File: src/rtl/gate7458_pkg.sv
// rtl/gate7458_pkg.sv - shared state encoding, operand widths and 7458 AND-OR functions
package gate7458_pkg;

    typedef enum logic [1:0] {
        IDLE = 2'd0,
        EVAL = 2'd1,
        RESP = 2'd2
    } state_t;

    localparam int P1_W = 6;
    localparam int P2_W = 4;

    // Operand slice is {f,e,d,c,b,a}, so a sits in bit 0
    function automatic logic f_p1y(input logic [P1_W-1:0] p);
        return (p[0] & p[1] & p[2]) | (p[3] & p[4] & p[5]);
    endfunction

    // Operand slice is {d,c,b,a}
    function automatic logic f_p2y(input logic [P2_W-1:0] p);
        return (p[0] & p[1]) | (p[2] & p[3]);
    endfunction

endpackage

File: src/rtl/rr_arbiter.sv
// rtl/rr_arbiter.sv - round-robin grant starting one past the previous winner
module rr_arbiter #(
    parameter int NUM_REQ = 4,
    parameter int ID_W    = 2
) (
    input  logic [NUM_REQ-1:0] req,
    input  logic               en,
    input  logic [ID_W-1:0]    last_grant,
    output logic [NUM_REQ-1:0] grant_oh,
    output logic [ID_W-1:0]    grant_id
);

    logic            found;
    logic [ID_W-1:0] idx;

    // Offsets 1..NUM_REQ visit every requester once, ending on last_grant itself
    always_comb begin
        grant_oh = '0;
        grant_id = '0;
        found    = 1'b0;
        idx      = '0;
        for (int i = 1; i <= NUM_REQ; i++) begin
            idx = ID_W'((int'(last_grant) + i) % NUM_REQ);
            if (en && !found && req[idx]) begin
                found         = 1'b1;
                grant_oh[idx] = 1'b1;
                grant_id      = idx;
            end
        end
    end

endmodule

File: src/rtl/circuit_7458_arbiter.sv
// rtl/circuit_7458_arbiter.sv - shares one 7458 AND-OR evaluator among round-robin requesters
module circuit_7458_arbiter
    import gate7458_pkg::*;
#(
    parameter int   NUM_REQ = 4,
    localparam int  ID_W    = (NUM_REQ > 1) ? $clog2(NUM_REQ) : 1
) (
    input  logic                      clk,
    input  logic                      reset,
    input  logic [NUM_REQ-1:0]        req_valid,
    output logic [NUM_REQ-1:0]        req_ready,
    input  logic [P1_W*NUM_REQ-1:0]   req_p1,
    input  logic [P2_W*NUM_REQ-1:0]   req_p2,
    output logic                      rsp_valid,
    input  logic                      rsp_ready,
    output logic [ID_W-1:0]           rsp_id,
    output logic                      rsp_p1y,
    output logic                      rsp_p2y,
    output logic                      busy
);

    state_t            state, state_nx;
    logic [ID_W-1:0]   last_grant;
    logic [ID_W-1:0]   grant_id;
    logic [NUM_REQ-1:0] grant_oh;
    logic              accept_en;
    logic              accept;
    logic [P1_W-1:0]   sel_p1, p1_q;
    logic [P2_W-1:0]   sel_p2, p2_q;
    logic [ID_W-1:0]   id_q;

    // A new request may enter while idle or in the same cycle the result leaves
    assign accept_en = (state == IDLE) || ((state == RESP) && rsp_ready);

    rr_arbiter #(
        .NUM_REQ (NUM_REQ),
        .ID_W    (ID_W)
    ) u_arb (
        .req        (req_valid),
        .en         (accept_en),
        .last_grant (last_grant),
        .grant_oh   (grant_oh),
        .grant_id   (grant_id)
    );

    assign req_ready = grant_oh;
    assign accept    = |grant_oh;
    assign rsp_valid = (state == RESP);
    assign busy      = (state != IDLE);

    always_comb begin
        sel_p1 = '0;
        sel_p2 = '0;
        for (int i = 0; i < NUM_REQ; i++) begin
            if (grant_oh[i]) begin
                sel_p1 = sel_p1 | req_p1[i*P1_W +: P1_W];
                sel_p2 = sel_p2 | req_p2[i*P2_W +: P2_W];
            end
        end
    end

    always_comb begin
        state_nx = state;
        case (state)
            IDLE:    if (accept) state_nx = EVAL;
            EVAL:    state_nx = RESP;
            RESP:    if (rsp_ready) state_nx = accept ? EVAL : IDLE;
            default: state_nx = IDLE;
        endcase
    end

    always_ff @(posedge clk) begin
        if (reset) begin
            state      <= IDLE;
            last_grant <= ID_W'(NUM_REQ - 1);
            p1_q       <= '0;
            p2_q       <= '0;
            id_q       <= '0;
            rsp_id     <= '0;
            rsp_p1y    <= 1'b0;
            rsp_p2y    <= 1'b0;
        end else begin
            state <= state_nx;
            if (accept) begin
                last_grant <= grant_id;
                p1_q       <= sel_p1;
                p2_q       <= sel_p2;
                id_q       <= grant_id;
            end
            // Results only change on the way into RESP, so they hold under back-pressure
            if (state == EVAL) begin
                rsp_p1y <= f_p1y(p1_q);
                rsp_p2y <= f_p2y(p2_q);
                rsp_id  <= id_q;
            end
        end
    end

endmodule
File: config.mk
export PLATFORM = ihp-sg13g2
export DESIGN_NAME = circuit_7458_arbiter
export DESIGN_NICKNAME = d
export VERILOG_FILES = /design/src/rtl/gate7458_pkg.sv /design/src/rtl/rr_arbiter.sv /design/src/rtl/circuit_7458_arbiter.sv
export SDC_FILE = /design/constraint.sdc
export NUM_CORES = 1
export LEC_CHECK = 0
export BUFFER_PORTS_ARGS = -buffer_cell sg13g2_buf_1
export CORE_MARGIN = 25
export CORE_UTILIZATION = 51
export CTS_CLUSTER_DIAMETER = 150
export DETAILED_ROUTE_END_ITERATION = 7
export GPL_TIMING_DRIVEN = 1
export PLACE_DENSITY_LB_ADDON = 0.15
export SLEW_MARGIN = 25
export SYNTH_ARGS = -nofsm -noshare
export SYNTH_HDL_FRONTEND = slang
export SYNTH_HIERARCHICAL = 1
export SYNTH_SLANG_ARGS = --single-unit
File: constraint.sdc
create_clock -name clk -period 1.85 [get_ports clk]
set_input_delay 0.0925 -clock clk [delete_from_list [all_inputs] [get_ports clk]]
set_output_delay 0.0925 -clock clk [all_outputs]
set_load 0.02 [all_outputs]
## Word-level counts from Yosys, hierarchy flattened

Index checks and enable logic that the tools add are counted.

| word-level totals | value |
|---|---|
| bits in writable memories | 0 |
| ROM bits | 0 |
| latch bits | 0 |
| memories kept | 0 |
| word-level logic and storage cells | 100 |
| input bits | 47 |
| flip-flop bits (word level) | 20 |

| operators by class | value |
|---|---|
| reduce and logical (&&, ||, !) cells | 20 |
| $add $sub $neg | 4 |
| shift operators | 0 |
| div/mod/pow operators | 0 |
| multiply operators | 0 |
| mux-type cells | 39 |
| magnitude comparators | 8 |
| equality and inequality tests | 4 |
| bitwise operators | 17 |

Operators by type and width:

| kind | count |
|---|---|
| 4-bit two-way mux | 8 |
| 6-bit two-way mux | 4 |
| 4-bit bitwise OR | 6 |
| 6-bit bitwise OR | 3 |
| 1-bit logical AND | 12 |
| 2-bit by 3-bit less-than comparator with 1-bit output, second input constant | 4 |
| 1-bit two-way mux | 12 |
| 2-bit two-way mux | 6 |
| 1-bit binary-select mux with 2-bit select | 4 |
| 1-bit demux with 2-bit select | 4 |
| 2-bit by 1-bit >= comparator with 1-bit output, second input constant | 4 |
| 1-bit AND | 6 |
| 2-bit one-hot mux with 3 select lines | 1 |
| 2-bit by 1-bit adder with 2-bit output, second input constant | 2 |
| 2-bit adder, second input constant | 2 |
| 4-bit OR reduction | 1 |
| 1-bit zero test | 3 |
| 2-bit by 1-bit == test with 1-bit output, second input constant | 1 |
| 2-bit == test, second input constant | 1 |
| 2-bit zero test | 1 |
| 2-bit by 1-bit inequality test with 1-bit output, second input constant | 1 |
| 2-bit inequality test, second input constant | 1 |
| 1-bit bitwise OR | 2 |
| 2-bit AND reduction | 1 |
| other kinds (2) | 2 |

## Logic depth before layout (Yosys ltp)

Gate-level depths: netlist of the first run.

| logic depth | value |
|---|---|
| depth after elaboration | 24 |
| depth in mapped cells | 10 |

## Modules after synthesis

The synthesis of the first run kept the hierarchy.

Modules (own cells, without submodules):

| module | cells each | seq. area each (sq um) | area an instance (sq um) | times used |
|---|---|---|---|---|
| circuit_7458_arbiter | 105 | 979.8 | 1,824.9 | 1 |
| rr_arbiter | 59 | 0.0 | 604.1 | 1 |

## Worst setup path before layout of the first run

No wires, ideal clock.

| timing | value |
|---|---|
| kind | register to register |
| from | register state[1] |
| to | register p1_q[2] |
| arrival | 1,543 ps |
| buffers on the path | 2 |
| path slack | 172 ps |
| required time | 1,714 ps |
| stages on the path, launching flop included | 10 |
| cell sequence | dfrbpq_1 -> a21oi_1 -> buf_1 -> nor2b_1 -> a21oi_1 -> a221oi_1 -> nor4_2 -> buf_2 -> a221oi_1 -> a221oi_1 |

| between the ends | value |
|---|---|
| elaborated cells on any way between the ends | 32 |
| classes of those cells | 1 x eq/ne; 11 x mux; 6 x bitwise; 14 x reduce/logical |

RTL lines:

| item | RTL line | source |
|---|---|---|
| start, declared | circuit_7458_arbiter.sv:22 | `state_t state, state_nx;` |
| start signal, assigned | circuit_7458_arbiter.sv:83 | `state <= state_nx;` |
| 2-bit == test | circuit_7458_arbiter.sv:33 | `assign accept_en = (state == IDLE) \|\| ((state == RESP) && rsp_ready);` |
| 1-bit logical AND | circuit_7458_arbiter.sv:33 |  |
| 1-bit logical OR (*) | circuit_7458_arbiter.sv:33 |  |
| named net accept_en | circuit_7458_arbiter.sv:26 | `logic accept_en;` |
| 1-bit logical AND | rr_arbiter.sv:24 | `if (en && !found && req[idx]) begin` |
| 1-bit two-way mux | rr_arbiter.sv:24 |  |
| 1-bit zero test | rr_arbiter.sv:24 |  |
| 1-bit logical AND (2 in a row) | rr_arbiter.sv:24 |  |
| 1-bit two-way mux | rr_arbiter.sv:24 |  |
| 1-bit zero test | rr_arbiter.sv:24 |  |
| 1-bit logical AND (2 in a row) | rr_arbiter.sv:24 |  |
| 1-bit two-way mux | rr_arbiter.sv:24 |  |
| 1-bit zero test | rr_arbiter.sv:24 |  |
| 1-bit logical AND (2 in a row) | rr_arbiter.sv:24 |  |
| 4-bit two-way mux (*) | rr_arbiter.sv:24 |  |
| named net req_ready[3] | circuit_7458_arbiter.sv:11 | `output logic [NUM_REQ-1:0] req_ready,` |
| 4-bit OR reduction or 6-bit two-way mux (tied branches) | circuit_7458_arbiter.sv:47, circuit_7458_arbiter.sv:55 |  |
| end signal, assigned | circuit_7458_arbiter.sv:86 | `p1_q <= sel_p1;` |
| end, declared | circuit_7458_arbiter.sv:28 | `logic [P1_W-1:0] sel_p1, p1_q;` |

The timed path passes the listed nets; every way through them passes the cells marked *.
A chain may end at the register's enable or synchronous reset.

## Worst setup path after layout of the first run

| timing | value |
|---|---|
| from | register last_grant[1] |
| to | register id_q[0] |

| between the ends | value |
|---|---|
| cells in the longest elaborated chain, start to end | 18 |
| elaborated cells on any way between the ends | 57 |
| classes of those cells | 4 x add/sub; 8 x order compare; 27 x mux; 3 x bitwise; 15 x reduce/logical |

Ends and longest elaborated chain:

| item | RTL line | source |
|---|---|---|
| start, declared | circuit_7458_arbiter.sv:23 | `logic [ID_W-1:0] last_grant;` |
| start signal, assigned | circuit_7458_arbiter.sv:75 | `last_grant <= ID_W'(NUM_REQ - 1);` |
| start signal, assigned | circuit_7458_arbiter.sv:85 | `last_grant <= grant_id;` |
| branches (longest 18 deep; another with 2-bit by 3-bit less-than comparator with 1-bit output) | - |  |
| end signal, assigned | circuit_7458_arbiter.sv:88 | `id_q <= grant_id;` |
| end, declared | circuit_7458_arbiter.sv:30 | `logic [ID_W-1:0] id_q;` |

Parallel ways; which one is timed is not known. The select of a mux whose other input is x is not followed.

==> results.py, run 1 <==
metrics = {
    "floorplanning": {
        "tapCellCount": 0,
        "die_h_um": 119.0,
        "core_area_um2": 4380,
        "start_util": 0.5547,
        "die_width_um": 119.0,
        "dieArea_um2": 14170,
        "pin_count": 57,
        "num_rows": 17,
    },
    "clock_tree": {
        "htreeDepth": 2,
        "clk_latency_ps": 190,
        "cts_hold_buffers": 0,
        "cts_sinks": 20,
        "max-clock-path-buffers": 2,
        "cts-root-buf": "buf_2",
        "clk_pin_slew_worst_paths_ps": 70,
        "cts.repair.resized": 0,
        "cts_tree": "done",
        "cts_buffers": 5,
        "cts_setup_buffers": 0,
    },
    "timing": {
        "worst_pin_slew_ps": 250.4,
        "fin_tns_setup_ps": 0,
        "slew_violations": 0,
        "min_period_ps": 1706,
        "skew_ps": 12.57,
        "clock.fmax_ghz": 0.5862,
        "setup_viol": 0,
        "final.period_utilization": 0.9221,
        "relSlewSlack": 0.9001,
        "rsz0062_at_grt": "false",
        "finalHoldViolCount": 0,
        "drv_fanout": 0,
        "setup_ws_ps": 144.1,
    },
    "setup_path": {
        "critical_path.max_fanout": 8,
        "worstReg2RegStart": "last_grant[1]",
        "rr_worst_depth": 10,
        "cp-startpoint": "last_grant[1]",
        "crit_type": "reg2reg",
        "start_kind": "register",
        "cpPeakStageDelay_ps": 270,
        "cpMaxStageDelayCell": "dfrbpq_1",
        "crit_path_end_kind": "register",
        "crit_cells": 10,
        "crit_arrival_ps": 1770,
        "cp_top_family": "buffers and inverters",
        "cp.required_ps": 1910,
        "path_buf_inv": 3,
        "crit_chain": "buf_2 > nand4_1 > nand2_1 > o21ai_1 > a221oi_1 > buf_1 > buf_1 > or4_1 > nand2_1 > a21oi_1",
    },
    "place": {
        "dp.cells": 249,
        "hpwl_um": 5460,
        "io_buffers": 56,
        "place_area_um2": 2988,
        "gp_congestion": 0.5547,
        "place_ws_ps": 157.0,
    },
    "hold_path": {
        "hold_class": "in2reg",
        "whs_path_depth": 3,
        "hp-start": "req_p1[16]",
    },
    "route": {
        "post-route-drc-count": 0,
        "final_antenna_net_count": 0,
        "metal3_length_um": 2685,
        "wire_per_inst_um": 25.14,
        "dr.pass1.iters": 4,
        "vias": 1594,
        "wl_metal2_um": 3242,
        "drt_iter0_markers": 154,
        "dr_wl_metal4_um": 457,
        "viasPerCell": 6.276,
        "drt-total-wl_um": 6385,
    },
    "synthesis": {
        "synthTopCellsByCount": "a221oi_1 (24), dfrbpq_1 (20), nand2_1 (18)",
        "ys_ff_latch": 20,
        "synthDistinctLibCells": 30,
        "syn-cell-area_um2": 2429,
        "yosys.area.top_type": "dfrbpq_1",
        "synth_seq_area_share": 0.4034,
        "synth.avg_cell_area_um2": 14.81,
        "yosysTopAreaCellShare": 0.4034,
        "netlist_instances": 164,
        "yosysMostFrequentCell": "a221oi_1",
        "yosysWarnings": 4,
        "ys.flop_type": "dfrbpq_1",
        "ys_top_cells_by_area": "dfrbpq_1 (40%), a221oi_1 (14%), a21oi_1 (6.3%)",
    },
    "pwr": {
        "irDropWorstVdd_mv": 6.929,
        "powerDensity_nw_per_um2": 627.9,
        "p_leak_uw": 0.09380,
        "power_uw": 1910,
    },
    "global_routing": {
        "antenna_found_initial": 0,
        "grtUsageTotal": 0.06260,
        "overflow": 0,
        "grt_pass1_vias": 1487,
        "grt_pass1_wl_um": 9763,
        "grt_max_degree": 9,
    },
    "cells_and_area": {
        "fin_cells": 254,
        "n_antenna_cell": 0,
        "fin_nets": 303,
        "drive_gt1_frac": 0.05118,
        "flow.area_growth_from_synthesis_pct": 25.17,
        "final_cell_area_um2": 3041,
    },
    "status": {
        "run_status": "complete, no violations",
    },
    "job": {
        "drv_cap": 0,
    },
}
flip-flops by register name, summed over array words and instances, names as in the netlist:
signal      flops
id_q            2
last_grant      2
p1_q            6
p2_q            4
rsp_id          2
rsp_p1y         1
rsp_p2y         1
state           2
layout by cell type, fill, tap and decap left out, drive strengths merged:
| master | netlist | routed |
|---|---|---|
| a21o | 1 | 1 |
| a21oi | 17 | 17 |
| a221oi | 24 | 24 |
| a22oi | 12 | 12 |
| and2 | 3 | 3 |
| and3 | 2 | 2 |
| buf | 12 | 83 |
| dfrbpq | 20 | 20 |
| inv | 13 | 13 |
| nand2 | 18 | 18 |
| nand2b | 4 | 4 |
| nand3 | 3 | 3 |
| nand3b | 1 | 1 |
| nand4 | 4 | 4 |
| nor2 | 12 | 12 |
| nor2b | 6 | 6 |
| nor3 | 4 | 4 |
| nor4 | 2 | 2 |
| o21ai | 3 | 3 |
| or2 | 1 | 1 |
| or4 | 1 | 1 |
| tiehi | 1 | 20 |
logic make-up after synthesis:
kind of cell | after synthesis | synth area share
DFF | 20 | 0.4034
other | 1 | 0.002988
buffers and inverters | 25 | 0.08964
and+or+nand+nor | 61 | 0.2271
AOI/OAI and AO/OA | 57 | 0.2769
worst paths after layout:
path / to / slack (ps)
setup / recovery: id_q[0] / 140
hold / removal: p1_q[4] / 120
setup reg to reg: id_q[0] / 140
hold reg to reg: id_q[1] / 310
per-stage QoR:
step	utilization	hold slack, ps
after floorplan	-	239.3
after global placement	0.6823	280.4
final	0.6943	121.4
after global routing	0.6943	113.6
after detailed placement	0.6823	296.5
after CTS	0.6926	118.5
report_power, final:
part	total, uW	switching [uW]	internal, uW
clock	147	93.2	54.0
sequential	864	60.3	803
combinational	899	552	346
worst register-to-register path, delay by kind of cell (launching register included):
family          cells  stage delay (ps)
compound gates      3              380
simple gates        4              430
flops               1              270
buf+inv             3              520
metal layers:
layer | track usage | vias up | part of all wire
Metal1 | - | 790 | -
Metal2 | 0.1618 | 720 | 0.51
Metal3 | 0.09172 | 84 | 0.42
Metal4 | 0.005982 | 0 | 0.072
Metal5 | 0 | - | 0
final cells by class:
| class | count | area, um2 |
|---|---|---|
| tie | 20 | 145.2 |
| multi-input combinational | 118 | 1228 |
| fill | 231 | 1339 |
| inverter | 13 | 72.58 |
| clock buffer | 5 | 45.36 |
| timing repair buffer | 78 | 569.7 |
| sequential | 20 | 979.8 |
No activity file was read; power rests on OpenSTA's default activity.
==> run 2, diff against run 1 <==
Settings changed: CORE_UTILIZATION 51 to 52, SYNTH_HIERARCHICAL 1 to unset.
==> run 2 against run 1 <==
Compared with the run above: count of clock-buffer cells in the layout did not move; non-clock buffer count fell by 3; via count rose by 4.0%; critical endpoint is now req_ready[0]; largest cell class unchanged.
==> results.py, run 2 <==
metrics = {
    "floorplanning": {
        "pin_count": 57,
        "die_h_um": 121.6,
        "tapCellCount": 0,
        "num_rows": 18,
        "core_area_um2": 4834,
        "start_util": 0.5514,
        "dieArea_um2": 14790,
        "die_width_um": 121.6,
    },
    "timing": {
        "worst_pin_slew_ps": 310.4,
        "drv_fanout": 0,
        "finalHoldViolCount": 0,
        "slew_violations": 0,
        "setup_viol": 0,
        "relSlewSlack": 0.8762,
        "min_period_ps": 1393,
        "setup_ws_ps": 457.2,
        "final.period_utilization": 0.7528,
        "skew_ps": 4.827,
        "rsz0062_at_grt": "false",
        "clock.fmax_ghz": 0.7180,
        "fin_tns_setup_ps": 0,
    },
    "synthesis": {
        "synth_xor_area_frac": 0,
        "synth_comb_area_leader": "compound AO/OA/AOI/OAI gates",
        "synthDistinctLibCells": 25,
        "ys.flop_type": "dfrbpq_1",
        "yosysTopAreaCellShare": 0.3676,
        "synth_seq_area_share": 0.3676,
        "synth.avg_cell_area_um2": 14.03,
        "synthMuxAreaShare": 0,
        "ys_ff_latch": 20,
        "synthTopCellsByCount": "a221oi_1 (41), nand2_1 (28), dfrbpq_1 (20)",
        "yosysMostFrequentCell": "a221oi_1",
        "synth_simple_gate_area_share": 0.2042,
        "ys_top_cells_by_area": "dfrbpq_1 (37%), a221oi_1 (22%), nand2_1 (7.6%)",
        "synth_compound_area_frac": 0.3267,
        "netlist_instances": 190,
        "yosys.area.top_type": "dfrbpq_1",
        "syn-cell-area_um2": 2665,
        "yosysWarnings": 1,
    },
    "hold_path": {
        "hp-start": "reset",
        "hold_class": "in2reg",
        "hold_end": "p2_q[0]",
        "whs_path_depth": 2,
    },
    "route": {
        "post-route-drc-count": 0,
        "dr.pass1.iters": 4,
        "drt_iter0_markers": 137,
        "vias": 1657,
        "drt-total-wl_um": 7131,
        "final_antenna_net_count": 0,
        "wire_per_inst_um": 25.93,
        "viasPerCell": 6.025,
    },
    "cells_and_area": {
        "seq_area_um2": 979.8,
        "flow.area_growth_from_synthesis_pct": 22.40,
        "fin_nets": 324,
        "n_fill_cell": 270,
        "reg.largest.list": "p1_q x6, p2_q x4",
        "n_antenna_cell": 0,
        "final_cell_area_um2": 3262,
        "layout_common_cells": "buf_1 (75), a221oi_1 (41), nand2_1 (28)",
        "final_common_cell": "buf_1",
        "drive_gt1_frac": 0.03636,
        "largest_reg_flops": 6,
        "multi_input_comb_area_um2": 1415,
        "largest-register": "p1_q",
    },
    "clock_tree": {
        "max-clock-path-buffers": 2,
        "clk_latency_ps": 190,
        "cts_tree": "done",
        "clk_pin_slew_worst_paths_ps": 40,
        "cts_setup_buffers": 0,
        "cts_buffers": 5,
        "htreeDepth": 2,
        "cts_hold_buffers": 0,
        "cts_sinks": 20,
        "cts-root-buf": "buf_4",
        "cts.repair.resized": 0,
    },
    "pwr": {
        "power_uw": 1118,
        "irDropWorstVdd_mv": 7.058,
        "powerDensity_nw_per_um2": 342.7,
        "p_leak_uw": 0.1077,
    },
    "setup_path": {
        "start_kind": "register",
        "crit_type": "reg2out",
        "crit_path_end_kind": "output pin",
        "critical_path.max_fanout": 8,
        "crit_arrival_ps": 1300,
        "worstReg2RegStart": "last_grant[1]",
        "cp.required_ps": 1760,
        "cp-startpoint": "last_grant[1]",
        "reg2reg_to": "p2_q[0]",
        "r2r_setup_slack_ps": 460,
        "rr_worst_depth": 6,
    },
    "global_routing": {
        "grt_pass1_wl_um": 11080,
        "grt_pass1_vias": 1759,
        "overflow": 0,
        "antenna_found_initial": 0,
        "grtUsageTotal": 0.06846,
        "grt_max_degree": 9,
    },
    "place": {
        "hpwl_um": 6023,
        "place_area_um2": 3190,
        "io_buffers": 56,
        "gp_congestion": 0.5262,
        "place_ws_ps": 462.8,
    },
    "status": {
        "run_status": "complete, no violations",
    },
    "job": {
        "drv_cap": 0,
    },
}
-- run 2: changes by cell type after synthesis, moves of 3 or more --
cell / change
a221oi_1: +17
nand2_1: +10
a22oi_1: -9
o21ai_1: +8
inv_1: +6
a21oi_1: -4
nand3_1: +4
nand4_1: -3
-- run 2: worst max-delay path: stages (launching register included) --
cell	delay, ps
dfrbpq_1	230
buf_1	180
nor2b_1	80
o21ai_1	120
and2_2	160
buf_1	180
buf_1	170
-- run 2: layout make-up --
type / count / share of cell area
inverter: 19 / 0.03226
sequential: 20 / 0.3003
clock buffer: 5 / 0.02225
multi-input combinational: 136 / 0.4338
timing repair buffer: 75 / 0.1669
tie: 20 / 0.04449
-- run 2: per-layer routing --
metal	part of all wire	routed length (um)	track usage
Metal5	0	0	0
Metal3	0.43	3062	0.1057
Metal2	0.52	3728	0.1765
Metal4	0.048	340	0
-- run 2: kinds of logic after synthesis --
logic type | after synthesis
and+or+nand+nor | 66
AOI/OAI and AO/OA | 70
buffers and inverters | 33
DFF | 20
other | 1
-- run 2: how the worst max path moves through the flow --
stage                   end  slack, ps  cells after the start
6_report       req_ready[0]        460                      6
5_1_grt             p2_q[0]        310                      6
4_1_cts             p2_q[0]        450                      6
3_5_place_dp        p2_q[0]        460                      6
3_3_place_gp        p2_q[0]        500                      6
2_1_floorplan       p2_q[0]        790                      6
-- run 2: stage by stage --
step                      instances  hold slack, ps    util
after floorplan                 209           243.7       -
after global placement          270           287.2  0.6599
after detailed placement        270           290.9  0.6599
after CTS                       275           102.6  0.6749
after global routing            275           123.9  0.6749
final                           275           109.9  0.6749
-- run 2: report_power, final --
part,internal (uW),total [uW],switching [uW]
Combinational,95.4,254,159
Clock,99.5,202,102
Sequential,642,662,20.0
==> run 3, diff against run 2 <==
Settings changed: CORE_UTILIZATION 52 to 47.
Clock period 1.85 ns to 1.2 ns, I/O delays scaled along.
==> run 3 against run 2 <==
Compared with the run above: clock power is 50% higher; flip-flop and latch count did not move; first-iteration DRC count rose by 8.0%.
==> results.py, run 3 (synthesis gave the netlist of run 2 again) <==
metrics = {
    "hold_path": {
        "whs_path_depth": 2,
        "hp-start": "reset",
        "hold_class": "in2reg",
    },
    "clock_tree": {
        "cts_tree": "done",
        "max-clock-path-buffers": 2,
        "clk_pin_slew_worst_paths_ps": 40,
        "cts-root-buf": "buf_4",
        "clk_latency_ps": 190,
        "cts_hold_buffers": 0,
        "htreeDepth": 2,
        "cts_sinks": 20,
        "cts_buffers": 5,
    },
    "route": {
        "vias": 1728,
        "wire_per_inst_um": 24.80,
        "drt-total-wl_um": 7367,
        "post-route-drc-count": 0,
        "dr.pass1.iters": 4,
        "final_antenna_net_count": 0,
        "drt_iter0_markers": 148,
        "viasPerCell": 5.818,
    },
    "pwr": {
        "p_leak_uw": 0.1254,
        "switching_share": 0.2452,
        "power_frac_seq": 0.569,
        "intPower_uw": 1357,
        "irDropWorstVdd_mv": 2.767,
        "power_frac_comb": 0.263,
        "switching_power_uw": 440.9,
        "clkPwrFrac": 0.168,
        "powerDensity_nw_per_um2": 503.9,
    },
    "status": {
        "run_status": "complete, no violations",
    },
    "cells_and_area": {
        "n_fill_cell": 304,
        "flow.area_growth_from_synthesis_pct": 33.83,
        "reg.largest.list": "p1_q x6, p2_q x4",
        "final_common_cell": "buf_1",
        "drive_gt1_frac": 0.1044,
        "n_antenna_cell": 0,
        "final_cell_area_um2": 3567,
        "largest-register": "p1_q",
        "layout_common_cells": "buf_1 (82), a221oi_1 (41), nand2_1 (28)",
        "fin_nets": 346,
        "largest_reg_flops": 6,
        "fin_cells": 297,
    },
    "place": {
        "hpwl_um": 6187,
        "place_area_um2": 3369,
        "io_buffers": 56,
        "dp.cells": 283,
        "gp_congestion": 0.5589,
    },
    "timing": {
        "final.period_utilization": 0.9855,
        "skew_ps": 3.563,
        "drv_fanout": 0,
        "min_period_ps": 1183,
        "slew_violations": 0,
        "clock.fmax_ghz": 0.8456,
        "finalHoldViolCount": 0,
        "worst_pin_slew_ps": 190.4,
        "rsz0062_at_grt": "true",
        "setup_viol": 0,
        "relSlewSlack": 0.9241,
    },
    "setup_path": {
        "rr_worst_depth": 6,
        "worstReg2RegStart": "last_grant[1]",
        "cp.required_ps": 1240,
        "crit_arrival_ps": 1220,
        "crit_type": "reg2reg",
        "crit_path_end_kind": "register",
        "critical_path.max_fanout": 7,
        "cp-startpoint": "last_grant[1]",
        "start_kind": "register",
    },
    "global_routing": {
        "grt_pass1_wl_um": 11640,
        "grt_pass1_vias": 1872,
        "grtUsageTotal": 0.06563,
        "overflow": 0,
        "grt_max_degree": 9,
        "antenna_found_initial": 0,
    },
    "floorplanning": {
        "core_area_um2": 5343,
        "num_rows": 19,
        "die_h_um": 125.3,
        "tapCellCount": 0,
        "pin_count": 57,
        "dieArea_um2": 15700,
        "start_util": 0.4988,
        "die_width_um": 125.3,
    },
    "job": {
        "drv_cap": 0,
    },
}
==> run 3: final timing paths <==
| check | endpoint | slack (ps) |
|---|---|---|
| max | p1_q[3] | 20 |
| min | p2_q[1] | 40 |
| max reg2reg | p1_q[3] | 20 |
| min reg2reg | rsp_id[0] | 290 |
==> run 3: through the flow <==
| step | setup TNS (ps) | setup slack (ps) | hold WS, ps | util | power (uW) |
|---|---|---|---|---|---|
| after floorplan | 0 | 139.9 | 211.2 | - | 1298 |
| after global placement | -22.88 | -22.88 | 236.3 | 0.6306 | 1463 |
| after detailed placement | -51.66 | -40.47 | 234.6 | 0.6306 | 1468 |
| after CTS | 0 | 2.040 | 34.44 | 0.6499 | 1781 |
| after global routing | -378.8 | -59.72 | 43.05 | 0.6676 | 1900 |
| final | 0 | 17.45 | 39.27 | 0.6676 | 1798 |
==> run 3: timing repair <==
item                                    4_1_cts  5_1_grt
pin swaps                                     2       22
endpoints found under the setup margin        3       14
gates cloned                                  0        0
gates resized for setup                       4       11
setup buffers                                 3        6
==> run 3: final cells by class <==
type	count	area, um2	share of cell area
Clock buffer	5	72.58	0.02035
Inverter	19	107.1	0.03001
Timing Repair Buffer	97	831.0	0.2330
Sequential cell	20	983.4	0.2757
Tie cell	20	145.2	0.04069
Multi-Input combinational cell	136	1428	0.4003
==> run 3: power groups by stage <==
stage	logic [uW]	clock network (uW)	registers [uW]
after global placement	434	0	1030
after global routing	528	341	1030
final	472	302	1020
after detailed placement	438	0	1030
after floorplan	274	0	1020
after CTS	446	314	1020
==> run 3: layer usage <==
metal	global-route usage	vias to the layer above	routed length (um)
Metal5	0	-	0
Metal4	0	0	160
Metal3	0.09887	39	3084
Metal2	0.1724	764	4122
Metal1	-	925	-
==> run 3: critical path: stages (launching register included) <==
cell,delay [ps]
dfrbpq_2,210
a21o_1,130
a221oi_1,200
and2_2,180
buf_8,90
a221oi_1,70
a221oi_1,160
